**src/rtl/uart_reg_bridge.sv**
```systemverilog
// UART byte-stream command responder: parses W/R packets, drives an
// 8-bit local register bus and answers with ACK/NAK/data bytes.
module uart_reg_bridge #(
   parameter int TIMEOUT    = 50000,
   parameter int RD_LATENCY = 1
) (
   input  logic       ipClk,
   input  logic       ipReset,
   input  logic [7:0] ipRxData,
   input  logic       ipRxValid,
   output logic [7:0] opTxData,
   output logic       opTxSend,
   input  logic       ipTxBusy,
   output logic [7:0] opAddress,
   output logic [7:0] opWrData,
   output logic       opWrEnable,
   output logic       opRdEnable,
   input  logic [7:0] ipRdData,
   output logic       opError
);

   localparam int TW = $clog2(TIMEOUT + 1);
   localparam int LW = $clog2(RD_LATENCY + 1);
   localparam logic [TW-1:0] TLAST = TW'(TIMEOUT - 1);
   localparam logic [LW-1:0] LLAST = LW'(RD_LATENCY - 1);

   localparam logic [7:0] SYNC = 8'h55;
   localparam logic [7:0] CMDW = 8'h57;
   localparam logic [7:0] CMDR = 8'h52;
   localparam logic [7:0] ACK  = 8'h06;
   localparam logic [7:0] NAK  = 8'h15;

   typedef enum logic [3:0] {
      IDLE, GET_CMD, GET_ADDR, GET_DATA, WRITE,
      READ, RD_WAIT, TX_ACK, TX_DATA, TX_NAK
   } stateT;

   typedef enum logic [1:0] {PH_WAIT, PH_SEND, PH_DONE} phaseT;

   stateT         state, stateNext;
   phaseT         phase, phaseNext;
   logic          isWrite, isWriteNext;
   logic [7:0]    rdHold, rdHoldNext;
   logic [7:0]    addrNext, wrDataNext, txDataNext;
   logic          sendNext, errorNext;
   logic [TW-1:0] timer, timerNext;
   logic [LW-1:0] latCnt, latCntNext;
   logic          inGet, rxOk, timedOut;
   logic [7:0]    txByte;

   assign opWrEnable = (state == WRITE);
   assign opRdEnable = (state == READ);

   always_ff @(posedge ipClk) begin
      if (ipReset) begin
         state     <= IDLE;
         phase     <= PH_WAIT;
         isWrite   <= 1'b0;
         rdHold    <= '0;
         opAddress <= '0;
         opWrData  <= '0;
         opTxData  <= '0;
         opTxSend  <= 1'b0;
         opError   <= 1'b0;
         timer     <= '0;
         latCnt    <= '0;
      end else begin
         state     <= stateNext;
         phase     <= phaseNext;
         isWrite   <= isWriteNext;
         rdHold    <= rdHoldNext;
         opAddress <= addrNext;
         opWrData  <= wrDataNext;
         opTxData  <= txDataNext;
         opTxSend  <= sendNext;
         opError   <= errorNext;
         timer     <= timerNext;
         latCnt    <= latCntNext;
      end
   end

   always_comb begin
      stateNext   = state;
      phaseNext   = phase;
      isWriteNext = isWrite;
      rdHoldNext  = rdHold;
      addrNext    = opAddress;
      wrDataNext  = opWrData;
      txDataNext  = opTxData;
      sendNext    = opTxSend;
      errorNext   = 1'b0;
      latCntNext  = latCnt;
      timerNext   = '0;

      inGet = (state == GET_CMD) || (state == GET_ADDR)
           || (state == GET_DATA);
      rxOk  = inGet || (state == IDLE);
      timedOut = inGet && !ipRxValid && (timer == TLAST);

      txByte = ACK;
      if (state == TX_DATA) txByte = rdHold;
      else if (state == TX_NAK) txByte = NAK;

      if (inGet && !ipRxValid) timerNext = timer + 1'b1;

      // bytes outside the receive states are judged by the current state
      if (ipRxValid && !rxOk) errorNext = 1'b1;

      unique case (state)
         IDLE: begin
            if (ipRxValid && ipRxData == SYNC) stateNext = GET_CMD;
         end
         GET_CMD: begin
            if (ipRxValid) begin
               if (ipRxData == CMDW || ipRxData == CMDR) begin
                  isWriteNext = (ipRxData == CMDW);
                  stateNext   = GET_ADDR;
               end else begin
                  stateNext = TX_NAK;
                  errorNext = 1'b1;
               end
            end
         end
         GET_ADDR: begin
            if (ipRxValid) begin
               addrNext  = ipRxData;
               stateNext = isWrite ? GET_DATA : READ;
            end
         end
         GET_DATA: begin
            if (ipRxValid) begin
               wrDataNext = ipRxData;
               stateNext  = WRITE;
            end
         end
         WRITE: stateNext = TX_ACK;
         READ: begin
            latCntNext = '0;
            stateNext  = RD_WAIT;
         end
         RD_WAIT: begin
            if (latCnt == LLAST) begin
               rdHoldNext = ipRdData;
               stateNext  = TX_ACK;
            end else begin
               latCntNext = latCnt + 1'b1;
            end
         end
         TX_ACK, TX_DATA, TX_NAK: begin
            unique case (phase)
               PH_WAIT: begin
                  if (!ipTxBusy) begin
                     sendNext   = 1'b1;
                     txDataNext = txByte;
                     phaseNext  = PH_SEND;
                  end
               end
               PH_SEND: begin
                  if (ipTxBusy) begin
                     sendNext  = 1'b0;
                     phaseNext = PH_DONE;
                  end
               end
               PH_DONE: begin
                  if (!ipTxBusy) begin
                     phaseNext = PH_WAIT;
                     stateNext = (state == TX_ACK && !isWrite)
                               ? TX_DATA : IDLE;
                  end
               end
               default: phaseNext = PH_WAIT;
            endcase
         end
         default: stateNext = IDLE;
      endcase

      if (timedOut) begin
         stateNext = IDLE;
         errorNext = 1'b1;
      end
   end

endmodule

```
**config.mk**
```make
export PLATFORM = ihp-sg13g2
export DESIGN_NAME = uart_reg_bridge
export DESIGN_NICKNAME = d
export VERILOG_FILES = /design/src/rtl/uart_reg_bridge.sv
export SDC_FILE = /design/constraint.sdc
export NUM_CORES = 1
export LEC_CHECK = 0
export BUFFER_PORTS_ARGS = -buffer_cell sg13g2_buf_2
export CORE_ASPECT_RATIO = 1.2
export CORE_MARGIN = 30
export CORE_UTILIZATION = 45
export CTS_CLUSTER_SIZE = 5
export DETAILED_ROUTE_END_ITERATION = 10
export PLACE_DENSITY = 0.78
export SETUP_SLACK_MARGIN = 0.4
export SLEW_MARGIN = 20
export SYNTH_ARGS = -nofsm -noshare
export SYNTH_HDL_FRONTEND = slang
export SYNTH_SLANG_ARGS = --single-unit
```
**constraint.sdc**
```tcl
create_clock -name ipClk -period 2.8 [get_ports ipClk]
set_clock_uncertainty 0.1 [all_clocks]
set_input_delay 0.56 -clock ipClk [delete_from_list [all_inputs] [get_ports ipClk]]
set_output_delay 0.56 -clock ipClk [all_outputs]
set_load 0.1 [all_outputs]
```
=== Word-level counts from Yosys, hierarchy flattened ===
Cells that the tools add are included.

* Memory bits (writable): 0
* Bits of input ports: 20
* Bits in read-only memories: 0
* Bits in registers: 58
* Word-level logic and storage cells: 95
* Memories: 0
* Output and inout bits: 28
* Bits in latches: 0

* Shift operators: 0
* Div/mod/pow operators: 0
* Add/sub/neg operators: 2
* Order comparisons: 0
* Multiply operators: 0
* Bitwise operators: 3
* Reduce and logical (&&, ||, !) cells: 27
* Eq/ne operators: 25
* Mux-type cells: 27

{| class="wikitable"
|+ Operators by type and width
! kind !! number
|-
| 2-to-1 mux 4 bit || 9
|-
| case mux 4 bit (8 select lines) || 1
|-
| == test 8 x 7 -> 1 bit, second input constant || 3
|-
| != test 2 bit, second input constant || 9
|-
| adder 16 x 1 -> 16 bit, second input constant || 1
|-
| == test 16 bit, second input constant || 1
|-
| == test 4 x 3 -> 1 bit, second input constant || 4
|-
| == test 4 x 2 -> 1 bit, second input constant || 2
|-
| == test 4 bit, second input constant || 2
|-
| 2-to-1 mux 1 bit || 8
|-
| 2-to-1 mux 8 bit || 1
|-
| AND reduction 4 bit || 2
|-
| AND reduction 7 bit || 1
|-
| 2-to-1 mux 2 bit || 3
|-
| case mux 2 bit (3 select lines) || 1
|-
| AND reduction 2 bit || 3
|-
| AND reduction 3 bit || 2
|-
| logical AND 1 bit || 5
|-
| 2-to-1 mux 5 bit || 1
|-
| == test 4 x 1 -> 1 bit, second input constant || 1
|-
| zero test 4 bit || 1
|-
| logical OR 1 bit || 4
|-
| case mux 1 bit (2 select lines) || 2
|-
| nonzero test 2 bit || 2
|-
| other kinds (10) || 15
|}

=== Longest topological paths before layout ===
Gate-level depths: netlist of run 1.

* Depth after elaboration: 11
* Depth in mapped cells: 7
* Mapped depth without buffers: 5

=== Least setup slack after synthesis of run 1 ===
Ideal clock, no wire load.

* Path type: register -> output
* From: register state[3]
* To: output opRdEnable
* Arrival: 0.972 ns
* Required time: 2.140 ns
* Cell stages (with the launch flop): 4
* Setup slack: 1.168 ns
* Path buffers: 0
* Path through: dfrbpq_1 > inv_1 > nand2_1 > nor2_1

* Word-level cells in the longest chain between the ends: 1

{| class="wikitable"
|+ Ends and longest elaborated chain
! item !! RTL line !! text
|-
| start, declared || 40 || <nowiki>stateT state, stateNext;</nowiki>
|-
| start signal, assigned || 68 || <nowiki>state <= stateNext;</nowiki>
|-
| == test 4 x 3 -> 1 bit || 52 || <nowiki>assign opRdEnable = (state == READ);</nowiki>
|-
| end, declared || 17 || <nowiki>output logic opRdEnable,</nowiki>
|}

Every way passes these cells.

=== Worst setup path after layout of run 1 ===
* From: register state[0]
* To: output opWrEnable

* Word-level cells in the longest chain between the ends: 1

{| class="wikitable"
|+ Ends and longest elaborated chain
! item !! RTL line !! text
|-
| == test 4 x 3 -> 1 bit || 51 || <nowiki>assign opWrEnable = (state == WRITE);</nowiki>
|-
| end, declared || 16 || <nowiki>output logic opWrEnable,</nowiki>
|}

Every way passes these cells.

==> key figures, run 1 <==
Route
  – Metal3 WL: 3.76 mm
  – Routed WL: a little over 9 mm
  – Initial drt markers: 128
  – Metal2 Wirelength: around 5.4 mm
  – Antenna Nets Post-Route: 0
  – 1st-pass router iterations: 4
  – Metal4 wire length: 105 um
  – # DRC: 0
  – Drt wl/cell: between 20 and 25 um
  – Vias: about 2200
  – DR vias/cell: between 5 and 6

Clock tree
  – CTS root buf: buf_4
  – CTS tree: built
  – Total CTS buffers: 17
  – Hold Buf Count CTS: 0
  – Setup bufs post-CTS: 0
  – Clock Latency Late Sink: ~0.33 ns
  – Post-cts sizing count: 0
  – H-Tree Depth: 4
  – CTS Sinks: 57
  – Clk slew on worst S/H paths: ~0.030 ns
  – Max clock buf depth: 2

Synthesis
  – Register area share after synthesis: 53.8%
  – Cells after synthesis: 300
  – Top cells by count, synth: dfrbpq_1, nor2_1, nand2_1
  – Avg Cell Area, Syn: about 17 um2
  – Simple-Gate Fraction of Synth Area: 25.4%
  – Main synth FF type: dfrbpq_1
  – Synth cell types: 32
  – Post-synthesis mux area share: ~6.3%
  – Synth area leaders: dfrbpq_1, mux2_1, nor2_1, nand2_1, a21oi_1
  – #FFs+latches synth: 57
  – Compound-Gate Fraction of Synth Area: 6.78%
  – Post-synth top area cell: dfrbpq_1
  – Synth top area share: a little over half
  – Total of warnings raised by yosys: 1
  – XOR/XNOR Fraction of Synth Area: 3.91%
  – Syn Std Cell Area: ~0.0052 mm2
  – Most numerous cell in the Yosys netlist: dfrbpq_1
  – Main combinational cell family by area after synthesis: simple AND/OR/NAND/NOR gates

Final layout
  – Synth-to-layout area growth: 23.4%
  – Finished Layout Cells: 424
  – Final core occ: 56.1%
  – Diodes inserted: 0
  – Layout cell share with drive strength beyond 1: about 16%
  – Layout Nets: about 440

GRT
  – All-Layer GR Usage: under 10%
  – First-pass GRT wire length: 14.7 mm
  – Initial antenna violation count: 0
  – Maximum number of pins on one net before global-route repair: 17
  – GRT overflow: 0
  – Number of global-route vias before repair: 2327

Floorplanning
  – I/O pin total: 48
  – Initial Util: around 45%
  – Die Ht: about 180 um
  – Row count: 31
  – Core area: roughly 0.011 mm2
  – Die ar.: 0.0281 mm2
  – Well Taps: 0
  – Die Wd: approximately 160 um

Critical path
  – CP max stage cell: dfrbpq_1
  – CP arrival: between 1 and 1.5 ns
  – Reg2reg setup slack: between 1 and 1.5 ns
  – Crit path launch type: flop
  – Max incr delay on CP: around 0.26 ns
  – FF-to-FF path depth: 5
  – CP max FO: 8
  – Crit path cell chain: nor2_1 -> and2_1 -> buf_2
  – Critical Path RT: 2.14 ns
  – CP Capture Type: output port
  – Critical path class: flop to output port

Power and ir drop
  – VDD IR-drop max: a little under 3000 uV
  – Pwr dens: 367 mW/mm2
  – Leakage Power: around 350 nW

Placement
  – Gpl congestion: between 0.5 and 0.6
  – Dpl hpwl: about 7.3 mm
  – Post-Place Worst Slack: between 1 and 1.5 ns
  – Placed Cells incl. Taps: 400
  – Port Buffers: 47

Timing
  – Max-fanout violation count: 1
  – Final setup fails: 0
  – Final worst setup slack: 1.02 ns
  – Final worst-path cycle share: between 60% and 70%
  – TNS Setup: 0 ns
  – Slew Viols, Final: 0
  – Slew margin rel.: 77.5%
  – Final hold violation count: 0
  – Fmax: 0.562 GHz
  – RSZ-0062 raised after global routing: no
  – Slew of the pin with the lowest slew margin: about 0.56 ns
  – Fin crit period: 1.78 ns

Run status
  – Failing checks: fanout limit
  – Outcome: finished, violations left

Job
  – Maxcap violations: 0

Min path
  – Hold WC Path Type: flop to flop
  – Hold Path Stages: 2
==> where the power goes <==
part | internal, mW | switching [mW]
registers | 1.19 | 0.0419
logic | 0.154 | 0.296
clock network | 0.437 | 0.238
==> critical path, delay by kind of cell (launching register included) <==
family | cells | cell delay [ns]
and+or+nand+nor | 2 | 0.31
buffers and inverters | 1 | 0.21
DFF | 1 | 0.26
==> registers in the layout (all words and copies together) (netlist names) <==
| register | flops |
|---|---|
| isWrite | 1 |
| opAddress | 8 |
| opError | 1 |
| opTxData | 8 |
| opTxSend | 1 |
| opWrData | 8 |
| phase | 2 |
| rdHold | 8 |
| state | 4 |
| timer | 16 |
==> cell type report <==
class	count	area, um2
flip-flops and latches	57	2790
clock buffers	17	392
fillers	613	5010
repair buffers	57	499
clock inverters	7	38.1
tie cells	57	414
inverters	13	72.6
multi-input cells	216	2200
==> through the flow <==
| step | cell area [um2] | power [mW] | hold WS [ns] |
|---|---|---|---|
| after global placement | 5980 | 1.67 | 0.186 |
| after CTS | 6410 | 2.37 | 0.199 |
| after floorplan | 5600 | 1.59 | 0.178 |
| after global routing | 6410 | 2.45 | 0.211 |
| after detailed placement | 5980 | 1.68 | 0.190 |
| final | 6410 | 2.35 | 0.197 |
==> layer usage <==
metal / part of all wire, % / global-route usage [%]
Metal5: 0 / 0
Metal3: 41 / 6.81
Metal2: 58 / 12.8
Metal4: 1.1 / 0.0325
==> placed cells by master (no fill, tap or decap), drive strengths merged <==
cell type / count
nor3: 8
o21ai: 13
a22oi: 1
and3: 6
nor2: 35
mux2: 18
or4: 5
nand4: 6
nand2: 34
inv: 20
dfrbpq: 57
tiehi: 57
xor2: 10
buf: 74
xnor2: 4
or3: 3
nand3: 10
a21oi: 23
and4: 5
nor4: 3
nand2b: 3
and2: 5
or2: 5
a221oi: 1
nor2b: 18
==> cells by family after synthesis <==
kind of cell | after synthesis
AND/OR/NAND/NOR | 146
flip-flops | 57
multiplexers | 18
buffers and inverters | 26
other | 1
XOR/XNOR | 14
AO/OA/AOI/OAI | 38
==> path summary, 6_finish.rpt <==
kind,endpoint,start
hold reg to reg,rdHold[3],rdHold[3]
setup reg to reg,state[1],state[0]
hold / removal,rdHold[3],rdHold[3]
setup / recovery,opWrEnable,state[0]
No activity file was read; power rests on OpenSTA's default activity.
==> inputs of run 2 (changes only) <==
Settings changed: PLACE_DENSITY 0.78 to 0.81.
Clock period 2.8 ns to 1.6 ns, I/O delays scaled along.
==> run 2 against run 1 <==
Against the previous run: the flow still finishes with violations (fanout limit); sequential share of layout area decreased by 4.0 points; count of clock-buffer cells in the layout increased by 8; via count rose by 16%; clock power up 87%; hold slack lost 0.13 ns; die area stayed put; critical endpoint unchanged; largest cell class unchanged; highest routed layer unchanged.
==> key figures, run 2 (synthesis gave the netlist of run 1 again) <==
Final layout
  – Layout cell share with drive strength beyond 1: 26.2%
  – Max reg flops: 16
  – Layout Nets: 473
  – Filler Cells Inserted: 553
  – Synth-to-layout area growth: 36.3%
  – Most frequent cells in the layout: tiehi, dfrbpq_1, buf_2
  – Register bank with the most flops: timer
  – Commonest non-fill, non-tap cell in the layout: tiehi
  – Diodes inserted: 0
  – Final core occ: around 62%

GRT
  – Maximum number of pins on one net before global-route repair: 17
  – GRT overflow: 0
  – First-pass GRT wire length: ~16 mm
  – All-Layer GR Usage: about 5%
  – Number of global-route vias before repair: 2467
  – Initial antenna violation count: 0

Placement
  – Gpl congestion: a little over 0.5
  – Port Buffers: 47
  – Dpl hpwl: roughly 7.5 mm

Timing
  – Final worst-path cycle share: between 80 and 90%
  – Slew margin rel.: 91.0%
  – RSZ-0062 raised after global routing: yes
  – Final setup fails: 0
  – Final hold violation count: 0
  – Slew of the pin with the lowest slew margin: about 0.23 ns
  – Slew Viols, Final: 0
  – Fmax: about 0.76 GHz
  – Max-fanout violation count: 1
  – TNS Setup: 0 ns
  – Fin crit period: 1.32 ns

Floorplanning
  – Die Ht: around 180 um
  – Die ar.: ~0.028 mm2
  – Die Wd: 158 um
  – I/O pin total: 48
  – Core area: 0.0114 mm2
  – Well Taps: 0
  – Initial Util: 45.5%
  – Row count: 31

Min path
  – Hold WC Path Type: input port to flop

Power and ir drop
  – Sw Ratio: approximately 25%
  – Leakage Power: between 300 and 400 nW
  – VDD IR-drop max: 4570 uV
  – Pwr dens: around 640 mW/mm2
  – Pint: 3.35 mW
  – Net Sw Power: ~1.1 mW
  – Clock share of power: 28.1%
  – Combinational share of power: a little under a quarter
  – Sequential Power Share: between 40% and 50%

Run status
  – Outcome: finished, violations left
  – Failing checks: fanout limit

Clock tree
  – Total CTS buffers: 17
  – Max clock buf depth: 2
  – CTS Sinks: 57
  – H-Tree Depth: 4
  – CTS root buf: buf_4
  – Clk slew on worst S/H paths: 0.03 ns
  – CTS tree: built
  – Hold Buf Count CTS: 0
  – Clock Latency Late Sink: between 0.3 and 0.4 ns

Route
  – Vias: about 2600
  – Metal3 WL: around 4 mm
  – Drt wl/cell: around 23 um
  – Top layer in use: Metal4
  – Antenna Nets Post-Route: 0
  – Routed WL: about 11 mm
  – Metal2 Wirelength: 6.12 mm
  – Initial drt markers: ~190
  – DR vias/cell: roughly 5.6
  – 1st-pass router iterations: 4
  – # DRC: 0
  – Metal4 wire length: 455 um

Critical path
  – Critical path class: flop to output port
  – CP arrival: roughly 0.9 ns
  – Crit path launch type: flop
  – CP Capture Type: output port
  – Reg2reg setup slack: around 0.28 ns
  – Critical Path RT: roughly 1.2 ns
  – CP max FO: 5

Job
  – Maxcap violations: 0
## run 2: layer usage
metal	vias up	global-route usage [%]
Metal2	1189	14.1
Metal3	83	6.82
Metal5	-	0
Metal1	1326	-
Metal4	0	0.130
## run 2: critical path: stages, from the launching register on
cell and delay (ns):
dfrbpq_2 0.22, nor2b_2 0.12, and2_1 0.11, buf_8 0.11
## run 2: path summary, 6_finish.rpt
| check | startpoint | endpoint | depth (start not counted) |
|---|---|---|---|
| worst min-delay path | ipRdData[6] | rdHold[6] | 3 |
| worst max-delay path | state[2] | opWrEnable | 3 |
| worst max register to register | state[2] | opTxData[1] | 7 |
| worst min register to register | rdHold[1] | rdHold[1] | 2 |
## run 2: per-stage QoR
step | setup slack (ns) | cells | hold WS (ns) | power (mW) | cell area [um2]
final | 0.280 | 466 | 0.0642 | 4.50 | 7080
after CTS | 0.300 | 453 | 0.0468 | 4.35 | 6750
after detailed placement | 0.226 | 402 | 0.195 | 2.96 | 6010
after global placement | 0.260 | 402 | 0.184 | 2.94 | 6010
after floorplan | 0.409 | 356 | 0.178 | 2.80 | 5610
after global routing | 0.215 | 466 | 0.0263 | 4.66 | 7080
## run 2: final cells by class
| cell class | instances | area, um2 | area share [%] |
|---|---|---|---|
| timing repair buffer | 91 | 987 | 13.9 |
| clock inverter | 7 | 38.1 | 0.538 |
| sequential | 57 | 2810 | 39.6 |
| multi-input combinational | 216 | 2310 | 32.6 |
| inverter | 13 | 76.2 | 1.08 |
| tie | 57 | 414 | 5.84 |
| clock buffer | 25 | 450 | 6.36 |
## run 2: power groups by stage
stage          Sequential (mW)  Combinational [mW]  Clock, mW
2_1_floorplan             2.31               0.487          0
3_3_place_gp              2.16               0.774          0
4_1_cts                   2.15               0.916       1.29
6_report                  2.15                1.08       1.26
5_1_grt                   2.16                1.14       1.36
3_5_place_dp              2.17               0.796          0
## run 2: timing repair
action                     CTS  global route
pin swaps                   10            20
gates resized for setup     23            49
setup endpoints to repair   41            75
setup buffers               19            13
==> inputs of run 3 (changes only) <==
Clock period 1.6 ns to 1.2 ns, I/O delays scaled along.
==> run 3 against run 2 <==
Against the previous run: the run ends with fanout limit, setup timing unresolved; register-to-register slack worse by 0.42 ns; wire length is 24% higher; power is 44% higher; critical path depth is 5 higher; sequential cell count stayed put; non-clock buffer count is 50 higher; final area is 21% higher; critical endpoint is now state[3].
==> key figures, run 3 (synthesis gave the netlist of run 1 again) <==
Run status
  – Outcome: finished, violations left
  – Failing checks: fanout limit, setup timing

Critical path
  – Reg2reg setup slack: -0.14 ns
  – CP arrival: 1.45 ns
  – CP max FO: 6
  – Worst r2r src: state[2]
  – FF-to-FF path depth: 8
  – Critical R2R Capture: state[3]
  – Critical Path RT: about 1.3 ns
  – Crit path launch type: flop
  – Critical path class: flop to flop
  – CP Capture Type: flop

Final layout
  – Most frequent cells in the layout: buf_1, tiehi, buf_2
  – Commonest non-fill, non-tap cell in the layout: buf_1
  – Layout cell share with drive strength beyond 1: 35.3%
  – Filler Cells Inserted: about 420
  – Diodes inserted: 0
  – Fin area: about 0.0086 mm2
  – Final core occ: 75.2%
  – Max reg flops: 16
  – Layout Nets: between 500 and 600
  – Synth-to-layout area growth: 65.2%
  – Register bank with the most flops: timer

Min path
  – Hold Path Stages: 3
  – Min-delay src: ipRxValid
  – Hold endpoint: opError
  – Hold WC Path Type: input port to flop

Placement
  – Dpl hpwl: around 7.9 mm
  – Gpl congestion: about 0.52
  – Placed Area: around 0.0063 mm2
  – Port Buffers: 47
  – Post-Place Worst Slack: -0.0465 ns

Job
  – Maxcap violations: 0

GRT
  – Number of global-route vias before repair: approximately 2800
  – GRT overflow: 0
  – All-Layer GR Usage: 6.23%
  – First-pass GRT wire length: around 19 mm
  – Initial antenna violation count: 0
  – Maximum number of pins on one net before global-route repair: 17

Route
  – Vias: roughly 2900
  – 1st-pass router iterations: 4
  – Antenna Nets Post-Route: 0
  – Initial drt markers: between 150 and 200
  – # DRC: 0
  – Routed WL: 13.2 mm
  – DR vias/cell: between 5 and 6
  – Drt wl/cell: roughly 26 um

Timing
  – Final setup fails: 49
  – Final hold violation count: 0
  – Slew Viols, Final: 0
  – RSZ-0062 raised after global routing: yes
  – Slew margin rel.: 91.9%
  – Fmax: between 0.7 and 0.8 GHz
  – Fin crit period: 1.34 ns
  – Max-fanout violation count: 1
  – Final worst setup slack: -0.136 ns
  – Slew of the pin with the lowest slew margin: just over 0.2 ns
  – Final worst-path cycle share: 111%

Floorplanning
  – I/O pin total: 48
  – Die ar.: 0.0281 mm2
  – Row count: 31
  – Well Taps: 0
  – Core area: ~0.011 mm2
  – Initial Util: a little under half
  – Die Ht: 178 um
  – Die Wd: 158 um

Clock tree
  – Clk slew on worst S/H paths: about 0.030 ns
  – CTS Sinks: 57
  – Clock Latency Late Sink: between 0.3 and 0.4 ns
  – H-Tree Depth: 4
  – CTS tree: built
  – Max clock buf depth: 2
  – CTS root buf: buf_4
  – Total CTS buffers: 17

Power and ir drop
  – Pwr dens: 753 mW/mm2
  – PnR Total Power: around 6.5 mW
  – Leakage Power: 278 nW
  – VDD IR-drop max: approximately 10000 uV
run 3: changes by cell type in the layout (fill, tap and decap cells not counted), sizes merged:
cell,before,now
buf,116,154
dlygate4sd3,0,11
run 3: layer usage:
| metal | up-vias | routed length [um] | track usage [%] |
|---|---|---|---|
| Metal4 | 11 | 1090 | 0.504 |
| Metal2 | 1273 | 7430 | 17.4 |
| Metal1 | 1428 | - | - |
| Metal5 | - | 50 | 0 |
| Metal3 | 140 | 4610 | 8.05 |
run 3: how the worst max path moves through the flow:
stage              endpoint  slack [ns]  cells past startpoint  startpoint
2_1_floorplan      state[0]        0.02                      7    state[0]
3_3_place_gp   opAddress[5]       -0.01                      6    state[3]
3_5_place_dp       state[3]       -0.05                      5    state[2]
4_1_cts          opRdEnable       -0.10                      4    state[1]
5_1_grt             isWrite       -0.19                     10    state[1]
6_report           state[3]       -0.14                      8    state[2]
run 3: stage by stage:
stage | TNS (ns) | hold slack [ns] | cells
CTS | -1.45 | 0.000361 | 498
floorplan | 0 | 0.157 | 356
global route | -5.60 | 0.0611 | 515
global placement | -0.0337 | 0.183 | 427
detailed placement | -0.231 | 0.191 | 427
finish | -3.00 | 0.0629 | 515
run 3: where the power goes:
part	internal [mW]	switching, mW	total [mW]
clock	1.09	0.607	1.69
sequential	2.79	0.104	2.90
combinational	0.937	0.941	1.88
total	4.81	1.65	6.47
run 3: final cells by class:
class	count	area [um2]	area share, %
tie cells	57	414	4.82
inverters	13	72.6	0.846
multi-input cells	216	2430	28.3
clock buffers	24	443	5.16
repair buffers	141	2340	27.2
flip-flops and latches	57	2850	33.2
clock inverters	7	38.1	0.444
run 3: worst max-delay path: stages (launching register included):
cell,delay [ns]
dfrbpq_2,0.20
buf_2,0.09
buf_8,0.08
or2_1,0.11
or3_1,0.21
o21ai_1,0.08
buf_2,0.14
or4_1,0.11
and3_1,0.11
run 3: timing repair:
item / in CTS / in global routing
resized for setup: 148 / 30
hold endpoints to repair: 9 / 3
setup buffers: 31 / 15
hold buffers: 9 / 2
pin swaps: 17 / 22
endpoints found under the setup margin: 85 / 85
